File: config.mk
export PLATFORM = ihp-sg13g2
export DESIGN_NAME = video_mode_ctrl_flat
export DESIGN_NICKNAME = d
export VERILOG_FILES = /design/src/rtl/video_mode_ctrl_if.sv /design/src/rtl/video_mode_ctrl.sv /design/src/flat_wrapper.sv
export SDC_FILE = /design/constraint.sdc
export NUM_CORES = 1
export LEC_CHECK = 0
export BUFFER_PORTS_ARGS = -buffer_cell sg13g2_buf_2
export CORE_UTILIZATION = 40
export CTS_CLUSTER_SIZE = 7
export DETAILED_ROUTE_END_ITERATION = 8
export SYNTH_ARGS = -nofsm -noshare
export SYNTH_HDL_FRONTEND = slang
export SYNTH_SLANG_ARGS = --single-unit
File: constraint.sdc
create_clock -name clk -period 1.41 [get_ports clk]
set_clock_uncertainty 0.2 [all_clocks]
set_input_delay 0.423 -clock clk [delete_from_list [all_inputs] [get_ports clk]]
set_output_delay 0.423 -clock clk [all_outputs]
set_load 0.01 [all_outputs]
File: src/rtl/video_mode_ctrl_if.sv
// Video-core side of the mode controller: mode handshake, frame timing, blanking and core reset.
interface video_mode_ctrl_if #(
    parameter int unsigned MODE_W = 2
) ();
    logic [MODE_W-1:0] mode;
    logic              mode_req;
    logic              mode_ack;
    logic              frame_start;
    logic              blank;
    logic              video_reset;
    logic              busy;

    modport master (
        output mode, mode_req, blank, video_reset, busy,
        input  mode_ack, frame_start
    );

    modport slave (
        input  mode, mode_req, blank, video_reset, busy,
        output mode_ack, frame_start
    );
endinterface

File: src/rtl/video_mode_ctrl.sv
// Video mode sequencer: PLL-lock reset hold, key debounce, glitch-free frame-aligned mode change.
// Optional CPU mode select ports enabled by `define VIDEO_MODE_DIRECT_SEL_EN.
module video_mode_ctrl #(
    parameter int unsigned DEBOUNCE_CYCLES = 500000,
    parameter int unsigned NUM_MODES       = 4,
    parameter int unsigned MODE_W          = 2,
    parameter int unsigned BLANK_FRAMES    = 2,
    parameter int unsigned LOCK_CYCLES     = 32
) (
    input  logic              clk,
    input  logic              reset,
    input  logic              pll_locked,
    input  logic              key_mode,
    video_mode_ctrl_if.master vif
`ifdef VIDEO_MODE_DIRECT_SEL_EN
    ,
    input  logic [MODE_W-1:0] mode_sel,
    input  logic              mode_sel_valid
`endif
);
    localparam int unsigned DBW = (DEBOUNCE_CYCLES > 1) ? $clog2(DEBOUNCE_CYCLES) : 1;
    localparam int unsigned LKW = (LOCK_CYCLES > 1) ? $clog2(LOCK_CYCLES) : 1;
    localparam int unsigned FCW = $clog2(BLANK_FRAMES + 1);

    localparam logic [DBW-1:0]    DB_LAST      = DBW'(DEBOUNCE_CYCLES - 1);
    localparam logic [LKW-1:0]    LOCK_LAST    = LKW'(LOCK_CYCLES - 1);
    localparam logic [FCW-1:0]    FRAME_TARGET = FCW'(BLANK_FRAMES);
    localparam logic [MODE_W-1:0] MODE_LAST    = MODE_W'(NUM_MODES - 1);

    typedef enum logic [2:0] {
        HOLD, IDLE, WAIT_VS1, BLANK, REQ, WAIT_VS2
    } state_t;

    state_t            state_q;
    logic              pll_s1_q, pll_s2_q;
    logic              key_s1_q, key_s2_q, key_db_q;
    logic [DBW-1:0]    db_cnt_q;
    logic [LKW-1:0]    lock_cnt_q;
    logic [FCW-1:0]    frame_cnt_q;
    logic [MODE_W-1:0] next_q, mode_q;
    logic              mode_req_q, blank_q, video_reset_q, busy_q;

    logic              press_d;
    logic              start_d;
    logic [MODE_W-1:0] next_d;
    logic [FCW-1:0]    frame_inc_d;

    always_comb begin
        press_d     = (key_s2_q != key_db_q) && (db_cnt_q == DB_LAST) && key_db_q;
        start_d     = press_d;
        next_d      = (mode_q == MODE_LAST) ? '0 : mode_q + MODE_W'(1);
        frame_inc_d = frame_cnt_q + FCW'(1);
`ifdef VIDEO_MODE_DIRECT_SEL_EN
        // A valid CPU selection overrides a simultaneous key press.
        if (mode_sel_valid && ({1'b0, mode_sel} < (MODE_W+1)'(NUM_MODES)) && (mode_sel != mode_q)) begin
            start_d = 1'b1;
            next_d  = mode_sel;
        end
`endif
    end

    always_ff @(posedge clk) begin
        if (reset) begin
            state_q       <= HOLD;
            pll_s1_q      <= 1'b0;
            pll_s2_q      <= 1'b0;
            key_s1_q      <= 1'b1;
            key_s2_q      <= 1'b1;
            key_db_q      <= 1'b1;
            db_cnt_q      <= '0;
            lock_cnt_q    <= '0;
            frame_cnt_q   <= '0;
            next_q        <= '0;
            mode_q        <= '0;
            mode_req_q    <= 1'b0;
            blank_q       <= 1'b1;
            video_reset_q <= 1'b1;
            busy_q        <= 1'b1;
        end else begin
            pll_s1_q <= pll_locked;
            pll_s2_q <= pll_s1_q;
            key_s1_q <= key_mode;
            key_s2_q <= key_s1_q;

            if (key_s2_q != key_db_q) begin
                if (db_cnt_q == DB_LAST) begin
                    key_db_q <= key_s2_q;
                    db_cnt_q <= '0;
                end else begin
                    db_cnt_q <= db_cnt_q + DBW'(1);
                end
            end else begin
                db_cnt_q <= '0;
            end

            // Lock loss overrides every state, including a same-cycle press.
            if (!pll_s2_q) begin
                state_q       <= HOLD;
                lock_cnt_q    <= '0;
                mode_req_q    <= 1'b0;
                blank_q       <= 1'b1;
                video_reset_q <= 1'b1;
                busy_q        <= 1'b1;
            end else begin
                case (state_q)
                    HOLD: begin
                        if (lock_cnt_q == LOCK_LAST) begin
                            state_q       <= IDLE;
                            lock_cnt_q    <= '0;
                            video_reset_q <= 1'b0;
                            blank_q       <= 1'b0;
                            busy_q        <= 1'b0;
                        end else begin
                            lock_cnt_q <= lock_cnt_q + LKW'(1);
                        end
                    end
                    IDLE: begin
                        if (start_d) begin
                            next_q  <= next_d;
                            busy_q  <= 1'b1;
                            state_q <= WAIT_VS1;
                        end
                    end
                    WAIT_VS1: begin
                        if (vif.frame_start) begin
                            blank_q     <= 1'b1;
                            frame_cnt_q <= '0;
                            state_q     <= BLANK;
                        end
                    end
                    BLANK: begin
                        if (vif.frame_start) begin
                            frame_cnt_q <= frame_inc_d;
                            if (frame_inc_d == FRAME_TARGET) begin
                                mode_q     <= next_q;
                                mode_req_q <= 1'b1;
                                state_q    <= REQ;
                            end
                        end
                    end
                    REQ: begin
                        if (vif.mode_ack) begin
                            mode_req_q <= 1'b0;
                            state_q    <= WAIT_VS2;
                        end
                    end
                    WAIT_VS2: begin
                        if (vif.frame_start) begin
                            blank_q <= 1'b0;
                            busy_q  <= 1'b0;
                            state_q <= IDLE;
                        end
                    end
                    default: state_q <= HOLD;
                endcase
            end
        end
    end

    assign vif.mode        = mode_q;
    assign vif.mode_req    = mode_req_q;
    assign vif.blank       = blank_q;
    assign vif.video_reset = video_reset_q;
    assign vif.busy        = busy_q;
endmodule

File: src/flat_wrapper.sv
// flat-port wrapper written by rule: the top's interface ports become plain ports
module video_mode_ctrl_flat 
#(
    parameter int unsigned DEBOUNCE_CYCLES = 500000,
    parameter int unsigned NUM_MODES       = 4,
    parameter int unsigned MODE_W          = 2,
    parameter int unsigned BLANK_FRAMES    = 2,
    parameter int unsigned LOCK_CYCLES     = 32
)
  (clk, reset, pll_locked, key_mode, vif_mode, vif_mode_req, vif_blank, vif_video_reset, vif_busy, vif_mode_ack, vif_frame_start);
  video_mode_ctrl_if #(.MODE_W(MODE_W)) vif_i ();
  input  logic clk;
  input  logic reset;
  input  logic pll_locked;
  input  logic key_mode;
  output wire logic [$bits(vif_i.mode)-1:0] vif_mode;
  output wire logic [$bits(vif_i.mode_req)-1:0] vif_mode_req;
  output wire logic [$bits(vif_i.blank)-1:0] vif_blank;
  output wire logic [$bits(vif_i.video_reset)-1:0] vif_video_reset;
  output wire logic [$bits(vif_i.busy)-1:0] vif_busy;
  input wire logic [$bits(vif_i.mode_ack)-1:0] vif_mode_ack;
  input wire logic [$bits(vif_i.frame_start)-1:0] vif_frame_start;
  assign vif_mode = vif_i.mode;
  assign vif_mode_req = vif_i.mode_req;
  assign vif_blank = vif_i.blank;
  assign vif_video_reset = vif_i.video_reset;
  assign vif_busy = vif_i.busy;
  assign vif_i.mode_ack = vif_mode_ack;
  assign vif_i.frame_start = vif_frame_start;
  video_mode_ctrl #(.DEBOUNCE_CYCLES(DEBOUNCE_CYCLES), .NUM_MODES(NUM_MODES), .MODE_W(MODE_W), .BLANK_FRAMES(BLANK_FRAMES), .LOCK_CYCLES(LOCK_CYCLES)) u_core (.clk(clk), .reset(reset), .pll_locked(pll_locked), .key_mode(key_mode), .vif(vif_i));
endmodule
# Word level (Yosys, flattened, before mapping)
# Cells that the tools add are included.
[totals] ff_bits=42 latch_bits=0 ramBits=0 mem_bits_ro=0 input_bits=6 out_inout_bits=6 elab_cells=79 mem_count=0
[op_classes] n_addsub=4 multipliers=0 div_mod_pow=0 n_lt_le_gt_ge=0 n_eq_ne=17 n_shift=0 muxes=23 bitwise_logic=2 n_reduce_logical=18
[op_table] cell="two-way mux 3 bit" n=7
[op_table] cell="AND reduction 4 bit" n=5
[op_table] cell="adder 19 x 1 -> 19 bit, second input constant" n=1
[op_table] cell="== test 19 bit, second input constant" n=1
[op_table] cell="one-hot mux 3 bit (6 select lines)" n=1
[op_table] cell="!= test 2 bit, second input constant" n=4
[op_table] cell="two-way mux 1 bit" n=7
[op_table] cell="AND reduction 7 bit" n=1
[op_table] cell="== test 3 x 2 -> 1 bit, second input constant" n=2
[op_table] cell="== test 3 bit, second input constant" n=2
[op_table] cell="two-way mux 2 bit" n=3
[op_table] cell="!= test 2 x 1 -> 1 bit, second input constant" n=3
[op_table] cell="one-hot mux 1 bit (3 select lines)" n=2
[op_table] cell="nonzero test 3 bit" n=2
[op_table] cell="adder 5 x 1 -> 5 bit, second input constant" n=1
[op_table] cell="== test 5 bit, second input constant" n=1
[op_table] cell="two-way mux 5 bit" n=1
[op_table] cell="adder 2 x 1 -> 2 bit, second input constant" n=2
[op_table] cell="== test 2 bit, second input constant" n=2
[op_table] cell="one-hot mux 2 bit (2 select lines)" n=1
[op_table] cell="AND reduction 2 bit" n=2
[op_table] cell="nonzero test 2 bit" n=2
[op_table] cell="== test 3 x 1 -> 1 bit, second input constant" n=1
[op_table] cell="zero test 3 bit" n=1
[op_table] cell="other kinds (7)" n=9

# Depth between registers and ports, before layout
# Gate-level depths: netlist of the first run.
[depth] depth_word=5 ltp_mapped=7 mapped_depth_nobuf=5

# Least setup slack after synthesis of the first run
# Ideal clock, no wire load.
[synth_timing] path_type="input -> register" startpoint="input port vif_mode_ack" endpoint="register u_core.state_q[0]" setup_time_ns=0.132 arrival_ns=0.979 t_required_ns=1.078 setup_slack_ns=0.099 path_stages=5 n_path_buf=0 path_cell_list="nand2_1 nor2b_1 a221oi_1 a21o_1 nand4_1"
[synth_via] elab_chain_cells=2
[synth_rtl] element="from (decl)" line_no="flat_wrapper.sv:21" text="input wire logic [$bits(vif_i.mode_ack)-1:0] vif_mode_ack;"
[synth_rtl] element="!= test 2 bit (no source line)"
[synth_rtl] element="AND reduction 7 bit (no source line)"
[synth_rtl] element="to (signal assigned)" line_no="video_mode_ctrl.sv:64" text="state_q <= HOLD;"
[synth_rtl] element="to (signal assigned)" line_no="video_mode_ctrl.sv:98" text="state_q <= HOLD;"
[synth_rtl] element="to (signal assigned)" line_no="video_mode_ctrl.sv:108" text="state_q <= IDLE;"
[synth_rtl] element="to (decl)" line_no="video_mode_ctrl.sv:34" text="state_t state_q;"
# No other way between the ends.
# A chain may end at the register's enable or synchronous reset.

# Final worst setup path of the first run
[layout_timing] startpoint="register u_core.db_cnt_q[2]" endpoint="register u_core.db_cnt_q[5]"
[layout_via] elab_chain_cells=2 word_cells_on_any_way=3 classes_between="1 x add/sub; 1 x eq/ne; 1 x reduce/logical"
[layout_rtl] element="from (decl)" line_no="video_mode_ctrl.sv:37" text="logic [DBW-1:0] db_cnt_q;"
[layout_rtl] element="from (signal assigned)" line_no="video_mode_ctrl.sv:90" text="db_cnt_q <= db_cnt_q + DBW'(1);"
[layout_rtl] element="parallel branches: the longest is 2 deep, another holds adder 19 x 1 -> 19 bit"
# Parallel ways; which one is timed is not known.

==> run summary, run 1 <==
WL per Instance -> 17.9 µm
CP startpoint kind -> flop
clock network power share -> 24.4%
max-fanout violation count -> 0
I/O pin cnt -> 12
max_cap viols -> 0
Net Switching -> 309 µW
vias in the first global route -> 1672
register area share after synthesis -> 53.5%
DP Wirelength -> 4160 µm
Post-Route Setup TNS -> 0 ns
hold slack -> 0.0678 ns
Worst Path Arrival -> 1.28 ns
routability congestion estimate from global placement -> 0.449
Multi-input gate area -> 0.00171 mm²
area of the core -> 0.00921 mm²
worst min-delay path class -> reg -> reg
CP max FO -> 8
wire length on Metal2 -> 3160 µm
IO Port Bufs -> 11
Post-Syn Area -> 0.00384 mm²
Final setup viols -> 0
Min Clock Period, post-route -> 1.36 ns
cts hold-fix bufs -> 0
reg2reg path depth -> 6
DR WL Metal4 -> 149 µm
final slew viol count -> 0
main combinational cell family by area after synthesis -> simple AND/OR/NAND/NOR gates
CTS H-Tree Depth -> 3
largest net degree at the start of global routing -> 9
initial core utilization -> 41.7%
clock-pin slew on the worst setup and hold paths -> 0.05 ns
max_slew headroom -> 90.3%
DRT antenna net count -> 0
Internal -> 1850 µW
top layer used by detailed routing -> Metal5
diode count -> 0
fin crit share -> 96.5%
Worst setup EP type -> flop
Final nets -> 316
number of hold violations in the final report -> 0
power share of the combinational group -> 1.8%
grt ovf -> 0
Max Freq -> 735 MHz
Reg area -> 0.00206 mm²
proportion of layout cells with a drive suffix above 1 -> 15.0%
drt first pass iters -> 4
CTS tree -> built
Mapped Cells -> 221
Syn Area/Cell -> 17.4 µm²
Rows -> 25
multiplexer share of the synthesized area -> 0.944%
final cell utilization of the core -> 50.4%
Num CTS Buffers -> 9
run status -> finished clean
Switching Fraction -> 14.3%
Setup Crit Path Kind -> reg -> reg
Synth cell types -> 28
Simple-Gate Fraction of Synth Area -> 26.3%
Global Route Usage Sum -> 4.79%
Power Total -> 2160 µW
Metal3 wire len -> 2270 µm
Synth Register Bits -> 42
peak supply drop -> 3.26 mV
CTS Root Buffer Type -> buf_4
worst skew pair latency -> 0.23 ns
clock sink total -> 42
die span in x -> 133 µm
tapcell count -> 0
Routed WL -> 5630 µm
worst-margin pin slew -> 0.244 ns
synthesized-area fraction occupied by xor and xnor cells -> 9.07%
total die area -> 0.0177 mm²
clk buf depth -> 2
crit-path max cell delay -> 0.21 ns
Vias -> 1603
share of power burned in registers -> 73.8%
first-pass GRT wire length -> 9370 µm
RSZ-0062 raised after global routing -> yes
1st-iter DRT viols -> 87
area delta synth->final -> 20.8%
Avg Vias per Cell -> 5.11
cells along the critical path -> and4_1, nand4_1, buf_2, o21ai_1, buf_4, nor2_2
Syn. warnings -> 1
Pwr Density -> 465 mW/mm²
slowest CP cell -> dfrbpq_1
initial antenna violation count -> 0
Cells on Worst Hold Path -> 1
top_reg_cell synth -> dfrbpq_1
Leakage Power -> 0.302 µW
filler instances -> 537
die extent in y -> 133 µm
fraction of the mapped netlist area in compound gates -> 6.37%
required time of the critical path -> 1.33 ns
DRC -> 0
[area by class of cell]
type	instances	area share [%]
clock buffers	9	2.81
tie cells	42	6.57
inverters	7	0.821
repair buffers	44	7.70
clock inverters	6	0.703
flip-flops and latches	42	44.5
multi-input cells	164	36.9
[critical path: cells and delay by family (launching register included)]
family | cells | cell delay, ns
buffers and inverters | 2 | 0.31
flip-flops | 1 | 0.21
AO/OA/AOI/OAI | 1 | 0.18
AND/OR/NAND/NOR | 3 | 0.35
[Yosys cell counts (3+ instances only)]
cell | instances | share of area, %
dfrbpq_1 | 42 | 54
nor2_1 | 35 | 6.6
nand3_1 | 16 | 3.8
xor2_1 | 16 | 6.0
nand2_1 | 14 | 2.6
a21oi_1 | 11 | 2.6
nand4_1 | 11 | 3.1
nor2b_1 | 9 | 2.1
o21ai_1 | 9 | 2.1
nand2b_1 | 8 | 1.9
xnor2_1 | 8 | 3.0
and4_1 | 7 | 2.6
inv_1 | 7 | 0.99
or2_1 | 4 | 0.94
a21o_1 | 3 | 0.99
and2_1 | 3 | 0.71
[cells by family (layout without fill, tap and decap cells)]
family,after synthesis,after routing
AND/OR/NAND/NOR,113,113
flip-flops,42,42
AO/OA/AOI/OAI,25,25
XOR/XNOR,24,24
buffers and inverters,14,66
multiplexers,2,2
other,1,42
[final timing paths]
path / startpoint / to / slack, ns
setup / recovery: u_core.db_cnt_q[2]$_SDFF_PP0_ / u_core.db_cnt_q[5]$_SDFF_PP0_ / 0.05
hold / removal: u_core.pll_s1_q$_SDFF_PP0_ / u_core.pll_s2_q$_SDFF_PP0_ / 0.07
setup reg to reg: u_core.db_cnt_q[2]$_SDFF_PP0_ / u_core.db_cnt_q[5]$_SDFF_PP0_ / 0.05
hold reg to reg: u_core.pll_s1_q$_SDFF_PP0_ / u_core.pll_s2_q$_SDFF_PP0_ / 0.07
[stage by stage]
stage	cell area, µm²	instances	setup WS (ns)
finish	4640	314	0.0493
global route	4640	314	-0.0484
CTS	4490	306	0.00397
detailed placement	4330	291	-0.0379
global placement	4330	291	0.00400
floorplan	4140	262	0.0988
[registers in the layout, indices dropped and copies added (netlist names), 2 cells and up]
signal and flops:
u_core.next_q 2, u_core.frame_cnt_q 2, u_core.state_q 3, u_core.vif.mode 2, u_core.lock_cnt_q 5, u_core.db_cnt_q 19
[power groups by stage]
stage	Sequential [µW]	Combinational, µW	Clock [µW]
2_1_floorplan	1610	24.2	0
3_3_place_gp	1610	36.1	0
3_5_place_dp	1610	36.3	0
4_1_cts	1590	36.5	553
5_1_grt	1590	46.2	610
6_report	1590	39.4	527
[per-layer routing]
layer | GRT usage, % | vias up
Metal1 | - | 929
Metal3 | 6.98 | 25
Metal4 | 0 | 4
Metal2 | 12.9 | 645
Metal5 | 0 | -
[repair_timing]
item,in CTS,in global routing
gates resized for setup,0,25
setup endpoints to repair,0,25
setup buffers,0,8
[cells in the final DEF (no fill, tap or decap), types with 8 or more instances in the layout]
cell and count:
nor2b_1 9, nand2_1 14, buf_1 29, nor2_1 19
nand4_1 11, xnor2_1 8, o21ai_1 9, inv_1 13
buf_2 13, nor2_2 16, buf_4 11, xor2_1 16
a21oi_1 10, nand2b_1 8, dfrbpq_1 38, nand3_1 16
tiehi 42
Power figures use the tool's default switching activity.
==> run 2: changes to the inputs <==
==> constraint.sdc (replaced) <==
create_clock -name clk -period 1.41 [get_ports clk]
set_clock_uncertainty 0.2 [all_clocks]
set_input_delay 0.2115 -clock clk [delete_from_list [all_inputs] [get_ports clk]]
set_output_delay 0.2115 -clock clk [all_outputs]
set_load 0.01 [all_outputs]
==> run 2 against run 1 <==
Against the previous run:
- cell count down 0.32%
- die area unchanged
- global-route usage down 0.069 points
- combinational power up 5%
- register-to-register slack better by 0.02 ns
- non-clock buffer count down 1
- hold slack worse by 0.050 ns
- via count up 3.3%
==> run summary, run 2 (synthesis gave the netlist of run 1 again) <==
run status -> finished clean (unchanged)
reg2reg end -> u_core.state_q[0]$_SDFFE_PP0P_ (was u_core.db_cnt_q[5]$_SDFF_PP0_)
I/O pin cnt -> 12 (unchanged)
required time of the critical path -> 1.31 ns (was 1.33 ns)
CP max FO -> 3 (was 8)
grt ovf -> 0 (unchanged)
max_slew headroom -> 90.5% (was 90.3%)
diode count -> 0 (unchanged)
worst min-delay path class -> in -> reg (was reg -> reg)
area of the core -> 0.00921 mm² (unchanged)
Final nets -> 315 (was 316)
clock-pin slew on the worst setup and hold paths -> 0.05 ns (about the same)
Reg area -> 0.00206 mm² (unchanged)
largest reg by FF count -> u_core.db_cnt_q (unchanged)
drt first pass iters -> 4 (unchanged)
Max Freq -> 745 MHz (was 735 MHz)
FF-to-FF setup slack -> 0.07 ns (was 0.05 ns)
Min Clock Period, post-route -> 1.34 ns (was 1.36 ns)
tapcell count -> 0 (unchanged)
clock sink total -> 42 (unchanged)
R2R Path Start -> u_core.db_cnt_q[17]$_SDFF_PP0_ (was u_core.db_cnt_q[2]$_SDFF_PP0_)
hold endpoint -> u_core.key_db_q$_SDFFE_PP1P_ (was u_core.pll_s2_q$_SDFF_PP0_)
worst-margin pin slew -> 0.239 ns (was 0.244 ns)
Placed Cells -> 288 (was 291)
Vias -> 1656 (was 1603)
reg2reg path depth -> 6 (unchanged)
Setup Crit Path Kind -> reg -> reg (unchanged)
most frequent cells in the layout -> 42 x tiehi, 38 x dfrbpq_1, 35 x nor2_1, 24 x buf_1 (was 42 x tiehi, 38 x dfrbpq_1, 29 x buf_1, 19 x nor2_1)
Num CTS Buffers -> 9 (unchanged)
worst skew pair latency -> 0.23 ns (about the same)
Multi-input gate area -> 0.00165 mm² (was 0.00171 mm²)
Avg Vias per Cell -> 5.29 (was 5.11)
Worst setup EP type -> flop (unchanged)
initial core utilization -> 41.7% (unchanged)
Largest register FFs -> 19 (unchanged)
vias in the first global route -> 1662 (was 1672)
Metal3 wire len -> 2250 µm (was 2270 µm)
final slew viol count -> 0 (unchanged)
WL per Instance -> 18.1 µm (was 17.9 µm)
final cell utilization of the core -> 50.0% (was 50.4%)
wire length on Metal2 -> 3310 µm (was 3160 µm)
CTS tree -> built (unchanged)
Final setup viols -> 0 (unchanged)
filler instances -> 558 (was 537)
RSZ-0062 raised after global routing -> yes (unchanged)
largest registers -> u_core.db_cnt_q x19, u_core.lock_cnt_q x5, u_core.state_q x3 (unchanged)
max_cap viols -> 0 (unchanged)
beginning of the worst hold path -> reset (was u_core.pll_s1_q$_SDFF_PP0_)
first-pass GRT wire length -> 9320 µm (was 9370 µm)
die span in x -> 133 µm (unchanged)
peak supply drop -> 2.64 mV (was 3.26 mV)
Rows -> 25 (unchanged)
area delta synth->final -> 19.7% (was 20.8%)
Global Route Usage Sum -> 4.73% (was 4.79%)
IO Port Bufs -> 11 (unchanged)
Cell Count, Final, Fillers Out -> 313 (was 314)
clk buf depth -> 2 (unchanged)
Cells on Worst Hold Path -> 2 (was 1)
Pwr Density -> 469 mW/mm² (was 465 mW/mm²)
routability congestion estimate from global placement -> 0.451 (was 0.449)
total die area -> 0.0177 mm² (unchanged)
die extent in y -> 133 µm (unchanged)
DP Area -> 0.00432 mm² (was 0.00433 mm²)
Routed WL -> 5650 µm (was 5630 µm)
fin crit share -> 95.2% (was 96.5%)
Worst Path Arrival -> 1.25 ns (was 1.28 ns)
fin area -> 0.00460 mm² (was 0.00464 mm²)
proportion of layout cells with a drive suffix above 1 -> 10.9% (was 15.0%)
1st-iter DRT viols -> 47 (was 87)
number of hold violations in the final report -> 0 (unchanged)
Power Total -> 2160 µW (about the same)
DR WL Metal4 -> 83 µm (was 149 µm)
DP Wirelength -> 4200 µm (was 4160 µm)
max-fanout violation count -> 0 (unchanged)
most common cell after layout, fill and taps aside -> tiehi (unchanged)
CTS H-Tree Depth -> 3 (unchanged)
DRC -> 0 (unchanged)
DRT antenna net count -> 0 (unchanged)
Leakage Power -> 0.300 µW (was 0.302 µW)
CP startpoint kind -> flop (unchanged)
largest net degree at the start of global routing -> 9 (unchanged)
CTS Root Buffer Type -> buf_4 (unchanged)
initial antenna violation count -> 0 (unchanged)
==> run 2: cell types whose count changed in the layout (fill, tap and decap cells not counted), sizes merged <==
cell,change
dlygate4sd3,+2
buf,-3
==> run 2: final cells by class <==
class                           instances  share of cell area (%)
Clock buffer                            9                    2.84
Clock inverter                          6                   0.710
Inverter                                7                   0.828
Multi-Input combinational cell        164                    36.0
Sequential cell                        42                    44.9
Tie cell                               42                    6.62
Timing Repair Buffer                   43                    8.16
==> run 2: per-stage QoR <==
step                      setup TNS [ns]  worst slack [ns]  hold slack, ns
after CTS                              0           0.00574          0.0136
after global placement                 0            0.0176          0.0600
after floorplan                        0             0.108          0.0464
after global routing              -0.121           -0.0398         0.00419
final                                  0            0.0676          0.0174
after detailed placement               0           0.00753          0.0571
==> run 2: worst max-delay path, stage by stage (launching register included) <==
cell,delay [ns]
dfrbpq_2,0.20
and4_1,0.19
nand4_1,0.12
buf_2,0.11
o21ai_1,0.16
a21o_1,0.15
nand4_1,0.08
==> run 2: how the worst max path moves through the flow <==
stage	from	cells past startpoint	slack, ns	to
4_1_cts	u_core.db_cnt_q[3]$_SDFF_PP0_	6	0.006	u_core.db_cnt_q[10]$_SDFF_PP0_
6_report	u_core.db_cnt_q[17]$_SDFF_PP0_	6	0.07	u_core.state_q[0]$_SDFFE_PP0P_
3_3_place_gp	u_core.db_cnt_q[3]$_SDFF_PP0_	5	0.02	u_core.state_q[0]$_SDFFE_PP0P_
2_1_floorplan	u_core.db_cnt_q[1]$_SDFF_PP0_	7	0.11	u_core.db_cnt_q[14]$_SDFF_PP0_
3_5_place_dp	u_core.db_cnt_q[3]$_SDFF_PP0_	6	0.008	u_core.db_cnt_q[10]$_SDFF_PP0_
5_1_grt	u_core.db_cnt_q[18]$_SDFF_PP0_	6	-0.04	u_core.vif.busy$_SDFFE_PP1P_
==> run 2: power by group <==
part / total (µW) / switching [µW] / internal, µW
sequential: 1590 / 2.49 / 1590
combinational: 41.2 / 26.9 / 14.2
clock: 522 / 275 / 247
total: 2160 / 304 / 1850
==> run 2: metal layers <==
metal	vias up	global-route usage [%]	share of wire [%]
Metal4	0	0	1.5
Metal1	931	-	-
Metal3	23	7.24	40
Metal5	-	0	0
Metal2	702	12.3	59
==> run 2: what timing repair did <==
action / in CTS / in global routing
hold endpoints to repair: 2 / 0
setup endpoints to repair: 2 / 18
gates resized for setup: 1 / 8
pin swaps: 1 / 13
hold buffers: 2 / 0
cloned: 0 / 0
setup buffers: 1 / 7
==> run 3: changes to the inputs <==
Settings changed: HOLD_SLACK_MARGIN set to 0.1.
==> run 3 against run 2 <==
Against the previous run:
- first-iteration DRC count down 11%
- total power up 0.46%
- sequential share of layout area down 0.94 points
- combinational power up 25%
- sequential power about the same
- hold slack better by 0.083 ns
- highest routed layer unchanged
- largest power group unchanged
- via count up 1.1%
==> run summary, run 3 (synthesis gave the netlist of run 1 again) <==
largest net degree at the start of global routing -> 9 (unchanged)
WL per Instance -> 17.9 µm (was 18.1 µm)
Placed Cells -> 288 (unchanged)
total die area -> 0.0177 mm² (unchanged)
DRC -> 0 (unchanged)
vias in the first global route -> 1677 (was 1662)
clock network power share -> 24.1% (was 24.2%)
clock sink total -> 42 (unchanged)
beginning of the worst hold path -> u_core.next_q[1]$_SDFFE_PP0P_ (was reset)
proportion of layout cells with a drive suffix above 1 -> 10.7% (was 10.9%)
most frequent cells in the layout -> 42 x tiehi, 38 x dfrbpq_1, 35 x nor2_1, 24 x buf_1 (unchanged)
FF-to-FF setup slack -> 0.07 ns (about the same)
Min Clock Period, post-route -> 1.34 ns (about the same)
max-fanout violation count -> 0 (unchanged)
first-pass GRT wire length -> 9400 µm (was 9320 µm)
Switching Fraction -> 14.1% (about the same)
Internal -> 1860 µW (was 1850 µW)
area of the core -> 0.00921 mm² (unchanged)
RSZ-0062 raised after global routing -> yes (unchanged)
pre-CTS setup slack -> 0.00753 ns (unchanged)
initial antenna violation count -> 0 (unchanged)
Num CTS Buffers -> 9 (unchanged)
Post-Route Setup TNS -> 0 ns (unchanged)
fin crit share -> 95.3% (was 95.2%)
R2R Path Start -> u_core.db_cnt_q[17]$_SDFF_PP0_ (unchanged)
Max Freq -> 744 MHz (was 745 MHz)
peak supply drop -> 2.64 mV (about the same)
Worst Path Arrival -> 1.25 ns (about the same)
I/O pin cnt -> 12 (unchanged)
Final nets -> 321 (was 315)
1st-iter DRT viols -> 42 (was 47)
max_cap viols -> 0 (unchanged)
share of power burned in registers -> 73.6% (was 73.9%)
largest reg by FF count -> u_core.db_cnt_q (unchanged)
Worst setup EP type -> flop (unchanged)
Multi-input gate area -> 0.00165 mm² (unchanged)
final cell utilization of the core -> 51.0% (was 50.0%)
area delta synth->final -> 22.3% (was 19.7%)
Largest register FFs -> 19 (unchanged)
power share of the combinational group -> 2.4% (was 1.9%)
DP Area -> 0.00432 mm² (unchanged)
DRT antenna net count -> 0 (unchanged)
reg2reg end -> u_core.state_q[0]$_SDFFE_PP0P_ (unchanged)
grt ovf -> 0 (unchanged)
CTS H-Tree Depth -> 3 (unchanged)
DP Wirelength -> 4200 µm (unchanged)
Net Switching -> 305 µW (was 304 µW)
Leakage Power -> 0.296 µW (was 0.300 µW)
final worst slack -> 0.0666 ns (was 0.0676 ns)
tapcell count -> 0 (unchanged)
fin area -> 0.00470 mm² (was 0.00460 mm²)
Setup Crit Path Kind -> reg -> reg (unchanged)
CTS tree -> built (unchanged)
Routed WL -> 5720 µm (was 5650 µm)
max_slew headroom -> 90.4% (was 90.5%)
Cell Count, Final, Fillers Out -> 319 (was 313)
largest registers -> u_core.db_cnt_q x19, u_core.lock_cnt_q x5, u_core.state_q x3 (unchanged)
CTS Root Buffer Type -> buf_4 (unchanged)
clk buf depth -> 2 (unchanged)
CP max FO -> 3 (unchanged)
drt first pass iters -> 4 (unchanged)
worst skew pair latency -> 0.23 ns (about the same)
required time of the critical path -> 1.32 ns (was 1.31 ns)
diode count -> 0 (unchanged)
run status -> finished clean (unchanged)
worst min-delay path class -> reg -> reg (was in -> reg)
Cells on Worst Hold Path -> 2 (unchanged)
Final setup viols -> 0 (unchanged)
most common cell after layout, fill and taps aside -> tiehi (unchanged)
final slew viol count -> 0 (unchanged)
reg2reg path depth -> 6 (unchanged)
Vias -> 1674 (was 1656)
hold endpoint -> u_core.vif.mode[1]$_SDFFE_PP0P_ (was u_core.key_db_q$_SDFFE_PP1P_)
Global Route Usage Sum -> 4.76% (was 4.73%)
worst-margin pin slew -> 0.242 ns (was 0.239 ns)
routability congestion estimate from global placement -> 0.451 (unchanged)
CP startpoint kind -> flop (unchanged)
number of hold violations in the final report -> 0 (unchanged)
Pwr Density -> 461 mW/mm² (was 469 mW/mm²)
Rows -> 25 (unchanged)
die span in x -> 133 µm (unchanged)
die extent in y -> 133 µm (unchanged)
initial core utilization -> 41.7% (unchanged)
clock-pin slew on the worst setup and hold paths -> 0.05 ns (about the same)
filler instances -> 551 (was 558)
IO Port Bufs -> 11 (unchanged)
Avg Vias per Cell -> 5.25 (was 5.29)
Reg area -> 0.00206 mm² (unchanged)
-- run 3: power groups by stage --
stage               Sequential (µW)  Clock (µW)  Combinational [µW]
floorplan                      1610           0                24.2
global route                   1590         597                57.7
global placement               1610           0                36.1
finish                         1590         522                51.3
detailed placement             1610           0                36.3
CTS                            1590         544                49.7
-- run 3: stage by stage --
step / total power, µW / hold slack, ns
floorplan: 1640 / 0.0464
global placement: 1650 / 0.0600
detailed placement: 1650 / 0.0571
CTS: 2190 / 0.105
global route: 2250 / 0.115
finish: 2170 / 0.100
-- run 3: final cells by class --
class | instances | area share [%]
clock buffers | 9 | 2.78
multi-input cells | 164 | 35.2
inverters | 7 | 0.811
flip-flops and latches | 42 | 43.9
clock inverters | 6 | 0.695
repair buffers | 49 | 10.1
tie cells | 42 | 6.49
-- run 3: timing repair --
item,in CTS,in global routing
gates resized for setup,1,8
pin swaps,1,13
setup buffers,1,7
hold buffers,8,0
hold endpoints to repair,9,0
endpoints found under the setup margin,2,18
-- run 3: worst max-delay path by stage --
stage,slack (ns),depth (start not counted),startpoint,end
2_1_floorplan,0.11,7,u_core.db_cnt_q[1]$_SDFF_PP0_,u_core.db_cnt_q[14]$_SDFF_PP0_
3_3_place_gp,0.02,5,u_core.db_cnt_q[3]$_SDFF_PP0_,u_core.state_q[0]$_SDFFE_PP0P_
3_5_place_dp,0.008,6,u_core.db_cnt_q[3]$_SDFF_PP0_,u_core.db_cnt_q[10]$_SDFF_PP0_
4_1_cts,0.006,6,u_core.db_cnt_q[3]$_SDFF_PP0_,u_core.db_cnt_q[10]$_SDFF_PP0_
5_1_grt,-0.04,6,u_core.db_cnt_q[18]$_SDFF_PP0_,u_core.vif.busy$_SDFFE_PP1P_
6_report,0.07,6,u_core.db_cnt_q[17]$_SDFF_PP0_,u_core.state_q[0]$_SDFFE_PP0P_
-- run 3: critical path: stages (launching register included) --
cell	delay [ns]
dfrbpq_2	0.20
and4_1	0.19
nand4_1	0.12
buf_2	0.11
o21ai_1	0.16
a21o_1	0.15
nand4_1	0.08
-- run 3: layer usage --
| metal | vias to the layer above | track usage, % | wire length [µm] |
|---|---|---|---|
| Metal1 | 944 | - | - |
| Metal2 | 709 | 12.5 | 3370 |
| Metal3 | 21 | 7.22 | 2270 |
| Metal4 | 0 | 0 | 78 |
| Metal5 | - | 0 | 0 |
